## src/rtl/tag_lookup_sequencer_if.sv

```systemverilog
// Lookup bus for the tag sequencer: request/response handshakes plus the tag-array and
// comparator side-band. The sequencer takes the slave modport.
interface tag_lookup_sequencer_if #(
  parameter int unsigned AddressSize = 32,
  parameter int unsigned TagBits     = 12,
  parameter int unsigned WayBits     = 3,
  parameter int unsigned CountBits   = 16
);
  logic                   reqValid;
  logic                   reqReady;
  logic [AddressSize-1:0] reqAddress;
  logic [WayBits-1:0]     waySel;
  logic [TagBits-1:0]     wayTag;
  logic                   wayValid;
  logic [TagBits-1:0]     cmpAddressTag;
  logic [TagBits-1:0]     cmpCacheTag;
  logic                   cmpMatch;
  logic                   respValid;
  logic                   respReady;
  logic                   respHit;
  logic [WayBits-1:0]     respWay;
  logic [AddressSize-1:0] respAddress;
  logic [CountBits-1:0]   hitCount;
  logic [CountBits-1:0]   missCount;

  modport slave (
    input  reqValid, reqAddress, wayTag, wayValid, cmpMatch, respReady,
    output reqReady, waySel, cmpAddressTag, cmpCacheTag, respValid, respHit, respWay,
           respAddress, hitCount, missCount
  );

  modport master (
    output reqValid, reqAddress, wayTag, wayValid, cmpMatch, respReady,
    input  reqReady, waySel, cmpAddressTag, cmpCacheTag, respValid, respHit, respWay,
           respAddress, hitCount, missCount
  );
endinterface

```

## src/rtl/tag_lookup_sequencer.sv

```systemverilog
// Walks one shared tag comparator across the ways of a set, one way per cycle, and returns
// hit/miss with the first matching valid way. Keeps saturating hit/miss counters.
module tag_lookup_sequencer #(
  parameter int unsigned AddressSize = 32,
  parameter int unsigned TagBits     = 12,
  parameter int unsigned Ways        = 8,
  parameter int unsigned WayBits     = 3,
  parameter int unsigned CountBits   = 16
) (
  input  logic                  clk,
  input  logic                  rst_n,
  tag_lookup_sequencer_if.slave bus_io
);

  typedef enum logic [1:0] {StIdle, StScan, StDone} state_e;

  localparam logic [WayBits-1:0] LastWay = WayBits'(Ways - 1);

  state_e                 state_q, state_d;
  logic [WayBits-1:0]     way_sel_q, way_sel_d;
  logic [AddressSize-1:0] addr_q, addr_d;
  logic                   resp_hit_q, resp_hit_d;
  logic [WayBits-1:0]     resp_way_q, resp_way_d;
  logic [CountBits-1:0]   hit_cnt_q, hit_cnt_d;
  logic [CountBits-1:0]   miss_cnt_q, miss_cnt_d;
  logic                   way_hit;

  assign way_hit = bus_io.cmpMatch && bus_io.wayValid;

  always_ff @(posedge clk) begin
    if (!rst_n) begin
      state_q    <= StIdle;
      way_sel_q  <= '0;
      addr_q     <= '0;
      resp_hit_q <= 1'b0;
      resp_way_q <= '0;
      hit_cnt_q  <= '0;
      miss_cnt_q <= '0;
    end else begin
      state_q    <= state_d;
      way_sel_q  <= way_sel_d;
      addr_q     <= addr_d;
      resp_hit_q <= resp_hit_d;
      resp_way_q <= resp_way_d;
      hit_cnt_q  <= hit_cnt_d;
      miss_cnt_q <= miss_cnt_d;
    end
  end

  always_comb begin
    state_d    = state_q;
    way_sel_d  = way_sel_q;
    addr_d     = addr_q;
    resp_hit_d = resp_hit_q;
    resp_way_d = resp_way_q;
    hit_cnt_d  = hit_cnt_q;
    miss_cnt_d = miss_cnt_q;
    unique case (state_q)
      StIdle: begin
        if (bus_io.reqValid) begin
          addr_d    = bus_io.reqAddress;
          way_sel_d = '0;
          state_d   = StScan;
        end
      end
      StScan: begin
        // First hit ends the scan, so the lowest matching way wins.
        if (way_hit) begin
          resp_hit_d = 1'b1;
          resp_way_d = way_sel_q;
          state_d    = StDone;
          if (hit_cnt_q != '1) hit_cnt_d = hit_cnt_q + 1'b1;
        end else if (way_sel_q == LastWay) begin
          resp_hit_d = 1'b0;
          resp_way_d = '0;
          state_d    = StDone;
          if (miss_cnt_q != '1) miss_cnt_d = miss_cnt_q + 1'b1;
        end else begin
          way_sel_d = way_sel_q + 1'b1;
        end
      end
      StDone: begin
        if (bus_io.respReady) state_d = StIdle;
      end
      default: state_d = StIdle;
    endcase
  end

  always_comb begin
    bus_io.reqReady      = (state_q == StIdle);
    bus_io.respValid     = (state_q == StDone);
    bus_io.waySel        = way_sel_q;
    bus_io.cmpAddressTag = addr_q[AddressSize-1 -: TagBits];
    bus_io.cmpCacheTag   = bus_io.wayTag;
    bus_io.respHit       = resp_hit_q;
    bus_io.respWay       = resp_way_q;
    bus_io.respAddress   = addr_q;
    bus_io.hitCount      = hit_cnt_q;
    bus_io.missCount     = miss_cnt_q;
  end

endmodule

```

## src/flat_wrapper.sv

```systemverilog
// flat-port wrapper written by rule: the top's interface ports become plain ports
module tag_lookup_sequencer_flat 
#(
  parameter int unsigned AddressSize = 32,
  parameter int unsigned TagBits     = 12,
  parameter int unsigned Ways        = 8,
  parameter int unsigned WayBits     = 3,
  parameter int unsigned CountBits   = 16
)
  (clk, rst_n, bus_io_reqValid, bus_io_reqAddress, bus_io_wayTag, bus_io_wayValid, bus_io_cmpMatch, bus_io_respReady, bus_io_reqReady, bus_io_waySel, bus_io_cmpAddressTag, bus_io_cmpCacheTag, bus_io_respValid, bus_io_respHit, bus_io_respWay, bus_io_respAddress, bus_io_hitCount, bus_io_missCount);
  tag_lookup_sequencer_if #(.AddressSize(AddressSize), .TagBits(TagBits), .WayBits(WayBits), .CountBits(CountBits)) bus_io_i ();
  input  logic clk;
  input  logic rst_n;
  input wire logic [$bits(bus_io_i.reqValid)-1:0] bus_io_reqValid;
  input wire logic [$bits(bus_io_i.reqAddress)-1:0] bus_io_reqAddress;
  input wire logic [$bits(bus_io_i.wayTag)-1:0] bus_io_wayTag;
  input wire logic [$bits(bus_io_i.wayValid)-1:0] bus_io_wayValid;
  input wire logic [$bits(bus_io_i.cmpMatch)-1:0] bus_io_cmpMatch;
  input wire logic [$bits(bus_io_i.respReady)-1:0] bus_io_respReady;
  output wire logic [$bits(bus_io_i.reqReady)-1:0] bus_io_reqReady;
  output wire logic [$bits(bus_io_i.waySel)-1:0] bus_io_waySel;
  output wire logic [$bits(bus_io_i.cmpAddressTag)-1:0] bus_io_cmpAddressTag;
  output wire logic [$bits(bus_io_i.cmpCacheTag)-1:0] bus_io_cmpCacheTag;
  output wire logic [$bits(bus_io_i.respValid)-1:0] bus_io_respValid;
  output wire logic [$bits(bus_io_i.respHit)-1:0] bus_io_respHit;
  output wire logic [$bits(bus_io_i.respWay)-1:0] bus_io_respWay;
  output wire logic [$bits(bus_io_i.respAddress)-1:0] bus_io_respAddress;
  output wire logic [$bits(bus_io_i.hitCount)-1:0] bus_io_hitCount;
  output wire logic [$bits(bus_io_i.missCount)-1:0] bus_io_missCount;
  assign bus_io_i.reqValid = bus_io_reqValid;
  assign bus_io_i.reqAddress = bus_io_reqAddress;
  assign bus_io_i.wayTag = bus_io_wayTag;
  assign bus_io_i.wayValid = bus_io_wayValid;
  assign bus_io_i.cmpMatch = bus_io_cmpMatch;
  assign bus_io_i.respReady = bus_io_respReady;
  assign bus_io_reqReady = bus_io_i.reqReady;
  assign bus_io_waySel = bus_io_i.waySel;
  assign bus_io_cmpAddressTag = bus_io_i.cmpAddressTag;
  assign bus_io_cmpCacheTag = bus_io_i.cmpCacheTag;
  assign bus_io_respValid = bus_io_i.respValid;
  assign bus_io_respHit = bus_io_i.respHit;
  assign bus_io_respWay = bus_io_i.respWay;
  assign bus_io_respAddress = bus_io_i.respAddress;
  assign bus_io_hitCount = bus_io_i.hitCount;
  assign bus_io_missCount = bus_io_i.missCount;
  tag_lookup_sequencer #(.AddressSize(AddressSize), .TagBits(TagBits), .Ways(Ways), .WayBits(WayBits), .CountBits(CountBits)) u_core (.clk(clk), .rst_n(rst_n), .bus_io(bus_io_i));
endmodule
```

## config.mk

```make
export PLATFORM = asap7
export DESIGN_NAME = tag_lookup_sequencer_flat
export DESIGN_NICKNAME = d
export VERILOG_FILES = /design/src/rtl/tag_lookup_sequencer_if.sv /design/src/rtl/tag_lookup_sequencer.sv /design/src/flat_wrapper.sv
export SDC_FILE = /design/constraint.sdc
export NUM_CORES = 1
export LEC_CHECK = 0
export BUFFER_PORTS_ARGS = -buffer_cell BUFx2_ASAP7_75t_R
export CORE_UTILIZATION = 54
export CORNER = TC
export CTS_CLUSTER_SIZE = 24
export DETAILED_ROUTE_END_ITERATION = 7
export HOLD_SLACK_MARGIN = 3.0
export PLACE_DENSITY = 0.85
export SYNTH_ARGS = -nofsm -noshare
export SYNTH_HDL_FRONTEND = slang
export SYNTH_SLANG_ARGS = --single-unit
export TNS_END_PERCENT = 10
```

## constraint.sdc

```tcl
# times in ps, capacitances in fF
create_clock -name clk -period 560 [get_ports clk]
set_input_delay 112 -clock clk [delete_from_list [all_inputs] [get_ports clk]]
set_output_delay 112 -clock clk [all_outputs]
set_load 5 [all_outputs]
```

## asap7_excerpts/config.mk

```make
# Some lines of asap7/config.mk
# A value set with ?= is a default, which the design's own settings replace.
export DONT_USE_CELLS          = *x1p*_ASAP7* *xp*_ASAP7*
export DONT_USE_CELLS          += SDF* ICG*
export IO_PLACER_H             ?= M4
export IO_PLACER_V             ?= M5
export PLACE_DENSITY ?= 0.60
export MIN_ROUTING_LAYER       ?= M2
export MIN_CLK_ROUTING_LAYER   ?= M4
export MAX_ROUTING_LAYER       ?= M7
```

## asap7_excerpts/tech.lef

```lef
# Some lines of asap7/lef/asap7_tech_1x_201209.lef
LAYER M2
  TYPE ROUTING ;
  DIRECTION HORIZONTAL ;
  WIDTH 0.018 ;
  PITCH 0.045 0.036 ;
END M2
LAYER M3
  TYPE ROUTING ;
  DIRECTION VERTICAL ;
  PITCH 0.036 ;
  WIDTH 0.018 ;
END M3
LAYER M4
  TYPE ROUTING ;
  DIRECTION HORIZONTAL ;
  PITCH 0.048 ;
  WIDTH 0.024 ;
END M4
LAYER M5
  TYPE ROUTING ;
  DIRECTION VERTICAL ;
  PITCH 0.048 ;
  WIDTH 0.024 ;
END M5
LAYER M6
  TYPE ROUTING ;
  DIRECTION HORIZONTAL ;
  PITCH 0.064 ;
  WIDTH 0.032 ;
END M6
LAYER M7
  TYPE ROUTING ;
  DIRECTION VERTICAL ;
  PITCH 0.064 ;
  WIDTH 0.032 ;
  TYPE ROUTING ;
  DIRECTION VERTICAL ;
END M7
# Some lines of asap7/lef/asap7sc7p5t_28_R_1x_220121a.lef
SITE asap7sc7p5t
  CLASS CORE ;
  SIZE 0.054 BY 0.270 ;
END asap7sc7p5t
```

## asap7_excerpts/setRC.tcl

```tcl
# Some lines of asap7/setRC.tcl
# kohm/um and fF/um, for estimates until the routed wires are extracted.
set_layer_rc -layer M2 -resistance 4.62311E-02 -capacitance 1.84542E-01
set_layer_rc -layer M3 -resistance 3.63251E-02 -capacitance 1.53955E-01
set_layer_rc -layer M4 -resistance 2.03083E-02 -capacitance 1.89434E-01
set_layer_rc -layer M5 -resistance 1.93005E-02 -capacitance 1.71593E-01
set_layer_rc -layer M6 -resistance 1.18619E-02 -capacitance 1.76146E-01
set_layer_rc -layer M7 -resistance 1.25311E-02 -capacitance 1.47030E-01
set_wire_rc -signal -resistance 3.23151E-02 -capacitance 1.73323E-01
set_wire_rc -clock -resistance 5.13971E-02 -capacitance 1.44549E-01
```

## asap7_excerpts/cells.lib

```liberty
/* An excerpt, not the whole library; the values are those that the flow read. Cells: for some kinds
   of gate, the type with the most instances after synthesis of the first run. Some cells of the
   worst setup path after synthesis of the first run are included. Delay tables are given for some
   arcs of that path, cut to the rows and columns near its slews and loads. Of an arc's conditions,
   only those that set its delay on the path are kept. Units and nominal conditions, the same in
   each file, are given once. Everything else is left out. */
/* asap7/lib/NLDM/asap7sc7p5t_INVBUF_RVT_TT_nldm_220122.lib.gz */
library (asap7sc7p5t_INVBUF_RVT_TT_nldm_211120) {
  delay_model : table_lookup;
  capacitive_load_unit (1,ff);
  leakage_power_unit : "1pW";
  time_unit : "1ps";
  voltage_unit : "1V";
  input_threshold_pct_fall : 50;
  input_threshold_pct_rise : 50;
  nom_temperature : 25;
  nom_voltage : 0.7;
  output_threshold_pct_fall : 50;
  output_threshold_pct_rise : 50;
  slew_lower_threshold_pct_fall : 10;
  slew_lower_threshold_pct_rise : 10;
  slew_upper_threshold_pct_fall : 90;
  slew_upper_threshold_pct_rise : 90;
  operating_conditions (PVT_0P7V_25C) {
    process : 1;
    temperature : 25;
    voltage : 0.7;
  }
  cell (INVx1_ASAP7_75t_R) {
    area : 0.04374;
    leakage_power () {
      value : 51.1588;
    }
    pin (Y) {
      direction : output;
      function : "!A";
      max_capacitance : 46.08;
    }
    pin (A) {
      direction : input;
      capacitance : 0.619928;
    }
  }
}
/* asap7/lib/NLDM/asap7sc7p5t_OA_RVT_TT_nldm_211120.lib.gz */
library (asap7sc7p5t_OA_RVT_TT_nldm_211120) {
  lu_table_template (delay_template_7x7_x1) {
    variable_1 : input_net_transition;
    variable_2 : total_output_net_capacitance;
  }
  cell (OA211x2_ASAP7_75t_R) {
    area : 0.11664;
    leakage_power () {
      value : 158.446;
    }
    pin (Y) {
      direction : output;
      function : "(A1 * B * C) + (A2 * B * C)";
      max_capacitance : 92.16;
    }
    pin (A1) {
      direction : input;
      capacitance : 0.488092;
    }
    pin (A2) {
      direction : input;
      capacitance : 0.516908;
    }
    pin (B) {
      direction : input;
      capacitance : 0.393812;
    }
    pin (C) {
      direction : input;
      capacitance : 0.404454;
    }
  }
  cell (OAI21x1_ASAP7_75t_R) {
    area : 0.11664;
    pin (Y) {
      direction : output;
      function : "(!A1 * !A2) + (!B)";
      max_capacitance : 46.08;
      timing () {
        related_pin : "B";
        timing_sense : negative_unate;
        timing_type : combinational;
        when : "(!A1 * A2)";
        cell_rise (delay_template_7x7_x1) {
          index_1 ("20, 40");
          index_2 ("0.72, 1.44, 2.88");
          values ( \
            "10.0604, 12.2765, 15.8883", \
            "13.3827, 16.5399, 21.5145" \
          );
        }
      }
    }
    pin (A1) {
      direction : input;
      capacitance : 1.1124;
    }
    pin (A2) {
      direction : input;
      capacitance : 0.952497;
    }
    pin (B) {
      direction : input;
      capacitance : 1.25069;
    }
  }
}
/* asap7/lib/NLDM/asap7sc7p5t_SEQ_RVT_TT_nldm_220123.lib */
library (asap7sc7p5t_SEQ_RVT_TT_nldm_220123) {
  cell (DFFHQNx1_ASAP7_75t_R) {
    area : 0.2916;
    leakage_power () {
      value : 229.737;
    }
    pin (QN) {
      direction : output;
      function : "IQN";
      max_capacitance : 46.08;
    }
    pin (CLK) {
      direction : input;
      capacitance : 0.474736;
    }
    pin (D) {
      direction : input;
      capacitance : 0.558822;
    }
    ff (IQN,IQNN) {
      clocked_on : "CLK";
      next_state : "!D";
    }
  }
}
/* asap7/lib/NLDM/asap7sc7p5t_SIMPLE_RVT_TT_nldm_211120.lib.gz */
library (asap7sc7p5t_SIMPLE_RVT_TT_nldm_211120) {
  lu_table_template (delay_template_7x7_x1) {
    variable_1 : input_net_transition;
    variable_2 : total_output_net_capacitance;
  }
  cell (AND2x2_ASAP7_75t_R) {
    area : 0.08748;
    pin (Y) {
      direction : output;
      function : "(A * B)";
      max_capacitance : 92.16;
      timing () {
        related_pin : "A";
        timing_sense : positive_unate;
        timing_type : combinational;
        cell_fall (delay_template_7x7_x1) {
          index_1 ("5, 10");
          index_2 ("1.44, 2.88");
          values ( \
            "19.9919, 23.1239", \
            "21.725, 24.9537" \
          );
        }
      }
    }
    pin (A) {
      direction : input;
      capacitance : 0.483326;
    }
    pin (B) {
      direction : input;
      capacitance : 0.526322;
    }
  }
  cell (OR4x1_ASAP7_75t_R) {
    area : 0.10206;
    pin (Y) {
      direction : output;
      function : "(A) + (B) + (C) + (D)";
      max_capacitance : 46.08;
      timing () {
        related_pin : "D";
        timing_sense : positive_unate;
        timing_type : combinational;
        cell_fall (delay_template_7x7_x1) {
          index_1 ("10, 20, 40");
          index_2 ("0.72, 1.44, 2.88");
          values ( \
            "37.6846, 41.7428, 48.3407", \
            "39.549, 43.6281, 50.2253", \
            "42.9612, 47.0284, 53.5922" \
          );
        }
      }
    }
    pin (A) {
      direction : input;
      capacitance : 0.596175;
    }
    pin (B) {
      direction : input;
      capacitance : 0.551855;
    }
    pin (C) {
      direction : input;
      capacitance : 0.547777;
    }
    pin (D) {
      direction : input;
      capacitance : 0.567232;
    }
  }
  cell (OR5x1_ASAP7_75t_R) {
    area : 0.11664;
    pin (Y) {
      direction : output;
      function : "(A) + (B) + (C) + (D) + (E)";
      max_capacitance : 46.08;
      timing () {
        related_pin : "C";
        timing_sense : positive_unate;
        timing_type : combinational;
        cell_fall (delay_template_7x7_x1) {
          index_1 ("10, 20");
          index_2 ("2.88, 5.76, 11.52");
          values ( \
            "55.9246, 67.7961, 88.3239", \
            "57.9767, 69.8347, 90.3825" \
          );
        }
      }
      timing () {
        related_pin : "E";
        timing_sense : positive_unate;
        timing_type : combinational;
        cell_fall (delay_template_7x7_x1) {
          index_1 ("20, 40, 80");
          index_2 ("0.72, 1.44");
          values ( \
            "48.4148, 52.9409", \
            "51.6454, 56.1852", \
            "56.4926, 61.1164" \
          );
        }
      }
    }
    pin (A) {
      direction : input;
      capacitance : 0.516661;
    }
    pin (B) {
      direction : input;
      capacitance : 0.469667;
    }
    pin (C) {
      direction : input;
      capacitance : 0.468006;
    }
    pin (D) {
      direction : input;
      capacitance : 0.468636;
    }
    pin (E) {
      direction : input;
      capacitance : 0.505944;
    }
  }
}
```

# Yosys cells after proc, flatten, opt, wreduce, memory -nomap -nowiden
# Cells that the tools add are included.
[totals] elab_cells=44 latch_bits=0 regBits=73 ram_bits=0 mem_bits_ro=0 input_bits=50 output_inout_bits=97 memories=0
[classes] eq_ne=10 shifts=0 n_addsub=3 bitwise_logic=1 mul=0 div=0 mux=13 n_lt_le_gt_ge=0 n_reduce_logical=10
[ops] op="16-bit by 1-bit adder with 16-bit output, second input constant" n=2
[ops] op="16-bit inequality test, second input constant" n=2
[ops] op="3-bit 2-to-1 mux" n=5
[ops] op="2-bit 2-to-1 mux" n=4
[ops] op="2-bit inequality test, second input constant" n=4
[ops] op="4-bit AND reduction" n=2
[ops] op="2-bit one-hot mux with 3 select lines" n=1
[ops] op="3-bit one-hot mux with 2 select lines" n=1
[ops] op="3-bit AND reduction" n=2
[ops] op="2-bit AND reduction" n=2
[ops] op="2-bit nonzero test" n=2
[ops] op="3-bit by 1-bit adder with 3-bit output, second input constant" n=1
[ops] op="3-bit equality test, second input constant" n=1
[ops] op="3-bit by 1-bit inequality test with 1-bit output, second input constant" n=1
[ops] op="2-bit by 1-bit equality test with 1-bit output, second input constant" n=1
[ops] op="2-bit equality test, second input constant" n=1
[ops] op="2-bit zero test" n=1
[ops] op="1-bit 2-to-1 mux" n=2
[ops] op="1-bit logical AND" n=1
[ops] op="1-bit inverter" n=1

# Depth between registers and ports, before layout
# Gate-level depths: netlist of the first run.
[logic_depth] ltp_word=4 ltp_mapped=6 mapped_depth_nobuf=5

# Worst setup path before layout of the first run
# Ideal clock, no wire load.
[synth_path] path_type="input port to flip-flop" start="in bus_io_cmpMatch" end="reg u_core.miss_cnt_q[15] (netlist: u_core.bus_io.missCount[15])" t_arrival_ps=306.2 slack_ps=232.4 stages=5 path_buffers=0 path_cell_list="AND2x2 > OR5x1 > OR4x1 > OR5x1 > OAI21x1"
[synth_via] elab_chain_cells=3
[synth_lines] item="start: declaration" line="flat_wrapper.sv:18" rtl="input wire logic [$bits(bus_io_i.cmpMatch)-1:0] bus_io_cmpMatch;"
[synth_lines] item="1-bit logical AND" line="tag_lookup_sequencer.sv:28" rtl="assign way_hit = bus_io.cmpMatch && bus_io.wayValid;"
[synth_lines] item="1-bit inverter (no line)"
[synth_lines] item="4-bit AND reduction (no line)"
[synth_lines] item="end signal: assignment" line="tag_lookup_sequencer.sv:46" rtl="miss_cnt_q <= miss_cnt_d;"
[synth_lines] item="end: declaration" line="tag_lookup_sequencer.sv:25" rtl="logic [CountBits-1:0] miss_cnt_q, miss_cnt_d;"
# No other way between the ends.
# A chain may end at the register's enable or synchronous reset.

# Final worst setup path of the first run
[layout_path] start="reg u_core.state_q[1]" end="out bus_io_respValid"
[layout_via] elab_chain_cells=1
[layout_lines] item="start: declaration" line="tag_lookup_sequencer.sv:19" rtl="state_e state_q, state_d;"
[layout_lines] item="start signal: assignment" line="tag_lookup_sequencer.sv:32" rtl="state_q <= StIdle;"
[layout_lines] item="start signal: assignment" line="tag_lookup_sequencer.sv:40" rtl="state_q <= state_d;"
[layout_lines] item="2-bit equality test" line="tag_lookup_sequencer.sv:91" rtl="bus_io.respValid = (state_q == StDone);"
[layout_lines] item="end: declaration" line="flat_wrapper.sv:24" rtl="output wire logic [$bits(bus_io_i.respValid)-1:0] bus_io_respValid;"
# No other way between the ends.

# The excerpt's cells in the synthesized netlist of the first run
[synth_cell_usage] cell_type="INVx1" n=78 total_area_um2=3.412
[synth_cell_usage] cell_type="DFFHQNx1" n=73 total_area_um2=21.287
[synth_cell_usage] cell_type="OA211x2" n=38 total_area_um2=4.432
[synth_cell_usage] cell_type="AND2x2" n=25 total_area_um2=2.187
[synth_cell_usage] cell_type="OR4x1" n=17 total_area_um2=1.735
[synth_cell_usage] cell_type="OAI21x1" n=6 total_area_um2=0.700
[synth_cell_usage] cell_type="OR5x1" n=3 total_area_um2=0.350
[synth_cell_usage] cell_type="other types (16)" n=162 total_area_um2=15.236
[synth_cell_usage] cell_type="all cells" n=402 total_area_um2=49.339

# Worst setup path after synthesis of the first run, arc by arc
# Ideal clock, no wire load.
[synth_launch] path_type="input port to flip-flop" input_arrival_ps=112.0
[synth_path_arcs] cell_type="AND2x2" pins="A -> Y" edges="fall -> fall" input_transition_ps=0.0 fanout=3 output_load_fF=1.46 arc_delay_ps=18.3 t_out_ps=130.3
[synth_path_arcs] cell_type="OR5x1" pins="C -> Y" edges="fall -> fall" input_transition_ps=10.1 fanout=7 output_load_fF=3.88 arc_delay_ps=60.1 t_out_ps=190.4
[synth_path_arcs] cell_type="OR4x1" pins="D -> Y" edges="fall -> fall" input_transition_ps=38.1 fanout=4 output_load_fF=2.84 arc_delay_ps=53.1 t_out_ps=243.4
[synth_path_arcs] cell_type="OR5x1" pins="E -> Y" edges="fall -> fall" input_transition_ps=28.6 fanout=1 output_load_fF=1.25 arc_delay_ps=53.1 t_out_ps=296.6
[synth_path_arcs] cell_type="OAI21x1" pins="B -> Y" edges="fall -> rise" input_transition_ps=20.4 fanout=1 output_load_fF=0.56 arc_delay_ps=9.6 t_out_ps=306.2
[synth_path_end] t_arrival_ps=306.2 t_required_ps=538.6 slack_ps=232.4

==> flow_summary.ini, run 1 <==
[critical_path]
rr_worst_depth = 5
crit_path_top_delay_cell = DFFHQNx1
path_class = register to primary output
worstSetupEndpointType = primary output
required_ps = 448
r2r-start = u_core.bus_io.waySel[0]
ff2ff_setup_slack_ps = 230
crit_family = flip-flops
cp_num_buf_inv = 2
crit_path_start_kind = register
cp.arrival_ps = 234
rr_endpoint = u_core.bus_io.missCount[15]
worst-path-max-fanout = 8
slowest_delay_ps = 82
crit_chain = INVx1 > AND2x2 > BUFx2

[hold_path]
worstHoldPathType = register to register
min_delay_worst_endpoint = u_core.bus_io.missCount[15]
min_from = u_core.bus_io.missCount[15]
worstHoldPathCells = 1

[timing]
period_share = 0.617
period_needed_ps = 346
slew_viol_final = 0
relSlewSlack = 0.331
setup_viol = 0
skew_ps = 6.85
worst_slack_ps = 214
setup_tns_ps = 0
worst_pin_slew_ps = 214
fmax_ghz = 2.89
rsz0062_at_grt = false
hold_violations = 0

[drt]
routedWlPerCell_um = 1.74
firstDrtPassIters = 3
drt_iter0_drc = 124
final_antenna_net_count = 0
via_per_inst = 6.43
drt_wl_total_um = 995
vias = 3674
drcViolationCount = 0

[synthesis]
yosys.area.top_type = DFFHQNx1
ys_top_cells_by_count = 78 x INVx1, 73 x DFFHQNx1, 38 x BUFx2, 38 x OA211x2, 34 x OR2x2
synth.distinct_cells = 23
synth_fp_nets = 452
syn-cell-area_um2 = 49.3
syn_inst = 402
synth.avg_cell_area_um2 = 0.123
yosys-top-cells-area = DFFHQNx1 43%, OA211x2 9.0%, INVx1 6.9%
ys_async_sr_fraction = 0
synth_top_area_share = 0.431
synth_most_common_cell = INVx1
seq_area_frac_synth = 0.431
ys_ff_latch = 73
yosys_warnings = 1
synth_top_flop_cell = DFFHQNx1

[clock_tree]
path_clk_slew_ps = 37
numCtsBuffers = 9
htreeDepth = 3
post-cts-setup-buffers = 0
insertion_delay_ps = 66
root_buffer = BUFx2
cts_tree = done
cts.sinks = 73
clk_path_buf_depth = 2
holdBufCountCts = 0
cts_resized = 0

[power_and_ir_drop]
power_density_mw_per_mm2 = 5820
total_leakage_power_nw = 56.2
ir_worst_vdd_v = 0.00220

[floorplan]
rows = 35
core_um2 = 89.8
io_pins = 147
die_area_um2 = 134
die_h_um = 11.6
start_util = 0.549
die_width_um = 11.6

[placed_design]
io_buffers = 122
place_ws_ps = 204
dp_cells = 555
dp_hpwl_um = 760
place.gp.congestion = 0.550

[global_route]
grt_usage = 0.0897
grt-ovfl-total = 0
grt_pass1_vias = 3491
grt_max_degree = 38
grt_pass1_wl_mm = 1.59

[finish]
diodes = 0
fin_nets = 546
syn2layout_area_growth_pct = 20.5
finalNonFillerCells = 571
nFillCells = 473
final_layout_size_suffix_gt1_frac = 0.501

[run]
cap_viol_max_count = 0

[status]
status = finished, final reports clean
[placed cells by master, fill, tap and decap left out, drive strengths merged]
| cell type | instances |
|---|---|
| BUF | 135 |
| INV | 82 |
| DFFHQN | 73 |
| OA211 | 38 |
| OR2 | 34 |
| AND2 | 25 |
| AND3 | 20 |
| OR4 | 17 |
| OR3 | 11 |
| XNOR2 | 11 |
| NAND2 | 10 |
| AO21 | 9 |
| NOR2 | 6 |
| OAI21 | 6 |
| NOR3 | 5 |
| OA21 | 4 |
| AOI21 | 3 |
| OAI22 | 3 |
| OR5 | 3 |
| AND4 | 3 |
| AND5 | 2 |
| AO32 | 1 |
[cell type report]
type / instances / area, µm² / share of cell area
inverter: 78 / 3.41 / 0.0574
sequential: 73 / 21.3 / 0.358
clock buffer: 12 / 1.74 / 0.0292
clock inverter: 4 / 0.321 / 0.00539
multi-input combinational: 211 / 21.7 / 0.365
tap: 70 / 2.04 / 0.0343
timing repair buffer: 123 / 8.98 / 0.151
[registers in the layout, indices dropped and copies added, names as in the netlist]
register,count
u_core.bus_io.hitCount,16
u_core.bus_io.missCount,16
u_core.bus_io.respAddress,32
u_core.bus_io.respWay,3
u_core.bus_io.waySel,3
u_core.bus_io.respHit,1
u_core.state_q,2
[logic make-up (layout without fill, tap and decap cells)]
group,after synthesis,count (layout),share of synthesized area
buffers and inverters,118,217,0.129
AO/OA/AOI/OAI,64,64,0.147
flip-flops,73,73,0.431
XOR/XNOR,11,11,0.0358
AND/OR/NAND/NOR,136,136,0.257
[worst register-to-register path: cells and delay by family (launching register included)]
| family | cells | stage delay [ps] |
|---|---|---|
| AND/OR/NAND/NOR | 4 | 222 |
| flip-flops | 1 | 83 |
| AO/OA/AOI/OAI | 1 | 10 |
[how the worst max path moves through the flow]
stage / slack, ps / end / startpoint / cells past startpoint
2_1_floorplan: 232 / u_core.bus_io.missCount[15] / bus_io_cmpMatch / 5
3_3_place_gp: 202 / u_core.bus_io.waySel[1] / bus_io_reqValid / 5
3_5_place_dp: 204 / u_core.bus_io.waySel[1] / bus_io_reqValid / 5
4_1_cts: 213 / bus_io_respValid / u_core.state_q[1] / 3
5_1_grt: 205 / bus_io_respValid / u_core.state_q[1] / 3
6_report: 214 / bus_io_respValid / u_core.state_q[1] / 3
[routing by layer]
metal	track usage	up-vias	wire, µm
M7	0	-	0
M6	0.00141	0	0
M5	0.0403	6	53
M4	0.0282	79	104
M3	0.163	234	434
M2	0.210	1878	401
M1	-	1477	-
[metrics by stage]
| step | util | cell area (µm²) | hold WS (ps) | total power [mW] |
|---|---|---|---|---|
| after CTS | 0.662 | 59.5 | 54.1 | 0.348 |
| after global routing | 0.662 | 59.5 | 56.8 | 0.354 |
| after global placement | 0.639 | 57.4 | 56.0 | 0.233 |
| after floorplan | - | 49.3 | 52.7 | 0.223 |
| final | 0.662 | 59.5 | 55.5 | 0.346 |
| after detailed placement | 0.639 | 57.4 | 55.3 | 0.234 |
[where the power goes]
part / leakage [nW] / switching, mW / internal (mW)
Combinational: 37.2 / 0.0346 / 0.0275
Clock: 2.71 / 0.0576 / 0.0622
Sequential: 16.2 / 0.00281 / 0.162
Total: 56.2 / 0.0950 / 0.251
Power figures use the tool's default switching activity.
==> inputs of run 2 (changes only) <==
--- a/config.mk
+++ b/config.mk
@@ -6,12 +6,12 @@
 export NUM_CORES = 1
 export LEC_CHECK = 0
 export BUFFER_PORTS_ARGS = -buffer_cell BUFx2_ASAP7_75t_R
-export CORE_UTILIZATION = 54
+export CORE_UTILIZATION = 46
 export CORNER = TC
 export CTS_CLUSTER_SIZE = 24
 export DETAILED_ROUTE_END_ITERATION = 7
 export HOLD_SLACK_MARGIN = 3.0
-export PLACE_DENSITY = 0.85
+export PLACE_DENSITY = 0.78
 export SYNTH_ARGS = -nofsm -noshare
 export SYNTH_HDL_FRONTEND = slang
 export SYNTH_SLANG_ARGS = --single-unit
==> constraint.sdc (replaced) <==
# times in ps, capacitances in fF
create_clock -name clk -period 280 [get_ports clk]
set_input_delay 56 -clock clk [delete_from_list [all_inputs] [get_ports clk]]
set_output_delay 56 -clock clk [all_outputs]
set_load 5 [all_outputs]
==> run 2 against run 1 <==
Combinational power increased by 110%. Sequential share of layout area decreased by 1.6 points. Power increased by 76%. Clock power increased by 27%. Utilization decreased by 7.3 points. Sequential power increased by 100%. Clock skew decreased by 1.8 ps. Non-clock buffer count increased by 40. The flow now finishes with violations (setup timing). Die area increased by 14%. Routed wire length increased by 1.8%.
==> flow_summary.ini, run 2 (synthesized netlist as in run 1, its figures left out) <==
[drt]
vias = 3867
final_antenna_net_count = 0
wl_m4_um = 136
firstDrtPassIters = 4
drcViolationCount = 0
drt_iter0_drc = 24
via_per_inst = 6.29
drt_wl_total_mm = 1.01
wl_m3_um = 418
wl_m2_um = 414
routedWlPerCell_um = 1.65

[timing]
relSlewSlack = 0.781
skew_ps = 5.09
fmax_ghz = 3.43
rsz0062_at_grt = true
slew_viol_final = 0
period_share = 1.04
worst_slack_ps = -11.3
setup_viol = 4
period_needed_ps = 291
hold_violations = 0
worst_pin_slew_ps = 70.2
setup_tns_ps = -33.8

[run]
cap_viol_max_count = 0

[placed_design]
place.gp.congestion = 0.542
io_buffers = 122
place_ws_ps = -17.6
dp_cells = 598
dp_hpwl_um = 794

[global_route]
grt-ovfl-total = 0
grt_max_degree = 57
grt_pass1_vias = 3615
grt_usage = 0.0816
grt_pass1_wl_mm = 1.63

[clock_tree]
numCtsBuffers = 9
insertion_delay_ps = 63
cts_tree = done
cts.sinks = 73
htreeDepth = 3
root_buffer = BUFx2
path_clk_slew_ps = 33
clk_path_buf_depth = 2

[finish]
final_layout_size_suffix_gt1_frac = 0.536
largest_register_ff_count = 32
diodes = 0
final_common_cell = BUFx2
final_cell_mix = 134 x BUFx2, 78 x INVx1, 73 x DFFHQNx1
syn2layout_area_growth_pct = 26.4
fin_nets = 586
finalNonFillerCells = 615

[power_and_ir_drop]
ir_worst_vdd_v = 0.00429
finalPower_mw = 0.609
total_leakage_power_nw = 62.4
power_density_mw_per_mm2 = 9770

[hold_path]
worstHoldPathType = input port to register
min_from = bus_io_reqAddress[20]

[floorplan]
start_util = 0.466
die_area_um2 = 153
die_width_um = 12.4
io_pins = 147
core_um2 = 106
rows = 38
die_h_um = 12.4

[critical_path]
crit_path_start_kind = register
cp.arrival_ps = 342
r2r-start = u_core.bus_io.missCount[2]
path_class = register to register
cp-startpoint = u_core.bus_io.missCount[2]
worstSetupEndpointType = register
worst-path-max-fanout = 4
required_ps = 331

[status]
status = finished with violations
violations = setup timing
## run 2: what timing repair did
action	in CTS	in global routing
endpoints found under the setup margin	6	8
pin swaps	4	8
hold endpoints to repair	0	0
hold buffers	0	0
gates resized for setup	0	1
setup buffers	2	1
## run 2: worst paths after layout
check                                   to  slack [ps]  depth (start not counted)
max            u_core.bus_io.missCount[13]         -11                          6
min          u_core.bus_io.respAddress[20]          19                          2
max reg2reg    u_core.bus_io.missCount[13]         -11                          6
min reg2reg    u_core.bus_io.missCount[15]          58                          1
## run 2: area by class of cell
class	instances	area (µm²)
sequential	73	21.3
timing repair buffer	163	12.5
inverter	78	3.41
fill	576	43.5
clock buffer	14	1.11
tap	76	2.22
multi-input combinational	211	21.8
## run 2: routing by layer
metal,vias to the layer above,GRT usage
M1,1555,-
M2,1988,0.189
M3,241,0.143
M4,81,0.0426
M5,2,0.0296
M6,0,0.000416
M7,-,0
## run 2: through the flow
step	util	area (µm²)	hold slack (ps)
after floorplan	-	49.3	52.6
after global placement	0.575	60.9	57.4
after detailed placement	0.575	60.9	56.4
after CTS	0.587	62.2	17.1
after global routing	0.589	62.3	12.3
final	0.589	62.3	18.5
## run 2: power by group
group          internal [mW]  switching (mW)  total (mW)
clock                 0.0555          0.0967       0.152
combinational         0.0581          0.0710       0.129
sequential             0.324         0.00443       0.328
total                  0.437           0.172       0.609
## run 2: worst max-delay path: stages (launching register included)
cell and delay, ps:
DFFHQNx1 57, OR5x1 50, OR5x1 59, OR4x1 50
BUFx3 25, OAI21x1 11, OA211x2 27
==> inputs of run 3 (changes only) <==
--- a/config.mk
+++ b/config.mk
@@ -5,8 +5,9 @@
 export SDC_FILE = /design/constraint.sdc
 export NUM_CORES = 1
 export LEC_CHECK = 0
+export ABC_AREA = 1
 export BUFFER_PORTS_ARGS = -buffer_cell BUFx2_ASAP7_75t_R
-export CORE_UTILIZATION = 46
+export CORE_UTILIZATION = 48
 export CORNER = TC
 export CTS_CLUSTER_SIZE = 24
 export DETAILED_ROUTE_END_ITERATION = 7
==> constraint.sdc (replaced) <==
# times in ps, capacitances in fF
create_clock -name clk -period 280 [get_ports clk]
set_input_delay 56 -clock clk [delete_from_list [all_inputs] [get_ports clk]]
set_output_delay 56 -clock clk [all_outputs]
set_load 2 [all_outputs]
==> run 3 against run 2 <==
The run now ends clean. Cell count rose by 20%. Power rose by 1.9%. Area after synthesis rose by 24%. Sequential share of layout area fell by 4.7 points. Global-route usage fell by 0.072 points. Critical path type unchanged.
==> flow_summary.ini, run 3 <==
[power_and_ir_drop]
swShare = 0.261
p_comb_frac = 0.170
power_density_mw_per_mm2 = 8580
total_leakage_power_nw = 65.4
p_int_mw = 0.459
ir_worst_vdd_v = 0.00418
finalPower_mw = 0.621
seq_power_share = 0.532
p_clk_frac = 0.299
p_sw_mw = 0.162

[floorplan]
io_pins = 147
start_util = 0.491
rows = 41
die_width_um = 13.3
die_h_um = 13.3
die_area_um2 = 176
core_um2 = 124

[placed_design]
io_buffers = 122
dp_hpwl_um = 919
place.gp.congestion = 0.549
placed_area_um2 = 71.0
dp_cells = 726
place_ws_ps = 10.6

[finish]
multi_input_area_um2 = 31.0
seq_area_um2 = 21.3
fin_nets = 705
post-route-util = 0.582
final_cell_area_um2 = 72.4
largest_register_ff_count = 32
finalNonFillerCells = 739
final_cell_mix = 124 x BUFx2, 116 x INVx1, 81 x NAND2x1
final_common_cell = BUFx2
syn2layout_area_growth_pct = 18.7
diodes = 0
final_layout_size_suffix_gt1_frac = 0.356
nFillCells = 691

[global_route]
grt_usage = 0.0809
grt_pass1_vias = 4249
grt_max_degree = 65
grt_pass1_wl_mm = 1.88
grt-ovfl-total = 0

[synthesis]
ys_async_sr_fraction = 0
seq_area_frac_synth = 0.349
ys_ff_latch = 73
ys_top_cells_by_count = 116 x INVx1, 81 x NAND2x1, 73 x DFFHQNx1
yosys_warnings = 1
syn_inst = 543
yosys.area.top_type = DFFHQNx1
yosys-top-cells-area = DFFHQNx1 35%, NAND2x1 12%, NOR2x1 9.3%
synth_top_area_share = 0.349
synth_most_common_cell = INVx1
synth.distinct_cells = 25
synth_top_flop_cell = DFFHQNx1
synth.avg_cell_area_um2 = 0.112
syn-cell-area_um2 = 61.0
synth_fp_nets = 593

[critical_path]
worst-path-max-fanout = 6
slowest_delay_ps = 69
path_class = register to register
timing.critical_path.to = u_core.bus_io.missCount[11]
r2r-start = u_core.bus_io.missCount[10]
cp.arrival_ps = 309
crit_path_start_kind = register
rr_endpoint = u_core.bus_io.missCount[11]
crit_path_top_delay_cell = DFFHQNx1
crit_chain = NOR2x1 > NAND2x1 > NOR2x1 > AOI21x1 > BUFx3 > OAI21x1 > AOI21x1
required_ps = 328
worstSetupEndpointType = register
cp-startpoint = u_core.bus_io.missCount[10]
ff2ff_setup_slack_ps = 19
rr_worst_depth = 7

[status]
status = finished, final reports clean

[drt]
drt_wl_total_mm = 1.14
vias = 4433
via_per_inst = 6.00
drt_iter0_drc = 46
final_antenna_net_count = 0
drcViolationCount = 0
routedWlPerCell_um = 1.54
firstDrtPassIters = 2

[timing]
hold_violations = 0
relSlewSlack = 0.700
worst_slack_ps = 19.3
skew_ps = 3.54
slew_viol_final = 0
period_share = 0.931
setup_tns_ps = 0
hold-worst-slack_ps = 23.5
rsz0062_at_grt = false
fmax_ghz = 3.84
setup_viol = 0
worst_pin_slew_ps = 95.9
period_needed_ps = 261

[clock_tree]
holdBufCountCts = 0
cts_tree = done
insertion_delay_ps = 62
numCtsBuffers = 9
clk_path_buf_depth = 2
path_clk_slew_ps = 22
htreeDepth = 3
cts.sinks = 73
root_buffer = BUFx4
post-cts-setup-buffers = 0
cts_resized = 0

[run]
cap_viol_max_count = 0

[hold_path]
worstHoldPathType = input port to register
run 3: cell count changes after synthesis, moves of 14 or more:
| cell | delta |
|---|---|
| INVx1 | +38 |
| NOR2x1 | +59 |
| AOI21x1 | +30 |
| NAND2x1 | +71 |
| AND2x2 | -14 |
| OR2x2 | -33 |
| OR4x1 | -17 |
run 3: area by class of cell:
cell class                 count  share of cell area
clock buffer                  13              0.0191
inverter                     121              0.0743
multi-input combinational    306               0.428
sequential                    73               0.294
tap                           82              0.0330
timing repair buffer         144               0.151
run 3: per-layer routing:
| metal | share of wire | wire, µm | track usage |
|---|---|---|---|
| M2 | 0.38 | 434 | 0.168 |
| M3 | 0.44 | 502 | 0.144 |
| M7 | 0 | 0 | 0 |
| M5 | 0.043 | 49 | 0.0343 |
| M4 | 0.13 | 154 | 0.0550 |
| M6 | 0 | 0 | 0.00106 |
run 3: power by group through the flow:
stage | combinational (mW) | clock, mW | sequential [mW]
finish | 0.105 | 0.185 | 0.330
global route | 0.111 | 0.199 | 0.330
CTS | 0.106 | 0.190 | 0.330
detailed placement | 0.106 | 0 | 0.343
global placement | 0.105 | 0 | 0.343
floorplan | 0.0807 | 0 | 0.342
run 3: how the worst min path moves through the flow:
stage	from	end	slack, ps	cells after the start
after floorplan	u_core.bus_io.hitCount[15]	u_core.bus_io.hitCount[15]	57	1
after global placement	u_core.bus_io.hitCount[15]	u_core.bus_io.hitCount[15]	59	1
after detailed placement	u_core.bus_io.hitCount[15]	u_core.bus_io.hitCount[15]	59	1
after CTS	rst_n	u_core.bus_io.hitCount[0]	21	3
after global routing	rst_n	u_core.bus_io.hitCount[0]	19	3
final	rst_n	u_core.bus_io.hitCount[0]	24	3
run 3: cell families (layout without fill, tap and decap cells):
group / after synthesis / after routing / share of synthesized area
AOI/OAI and AO/OA: 109 / 109 / 0.198
xor gates and xnor gates: 10 / 10 / 0.0263
buffers and inverters: 164 / 278 / 0.143
DFF: 73 / 73 / 0.349
and+or+nand+nor: 187 / 187 / 0.284
run 3: worst max-delay path: cells and delay by family, from the launching register on:
family	cells	cell delay (ps)
AO/OA/AOI/OAI	3	57
flip-flops	1	69
AND/OR/NAND/NOR	3	84
buffers and inverters	1	34
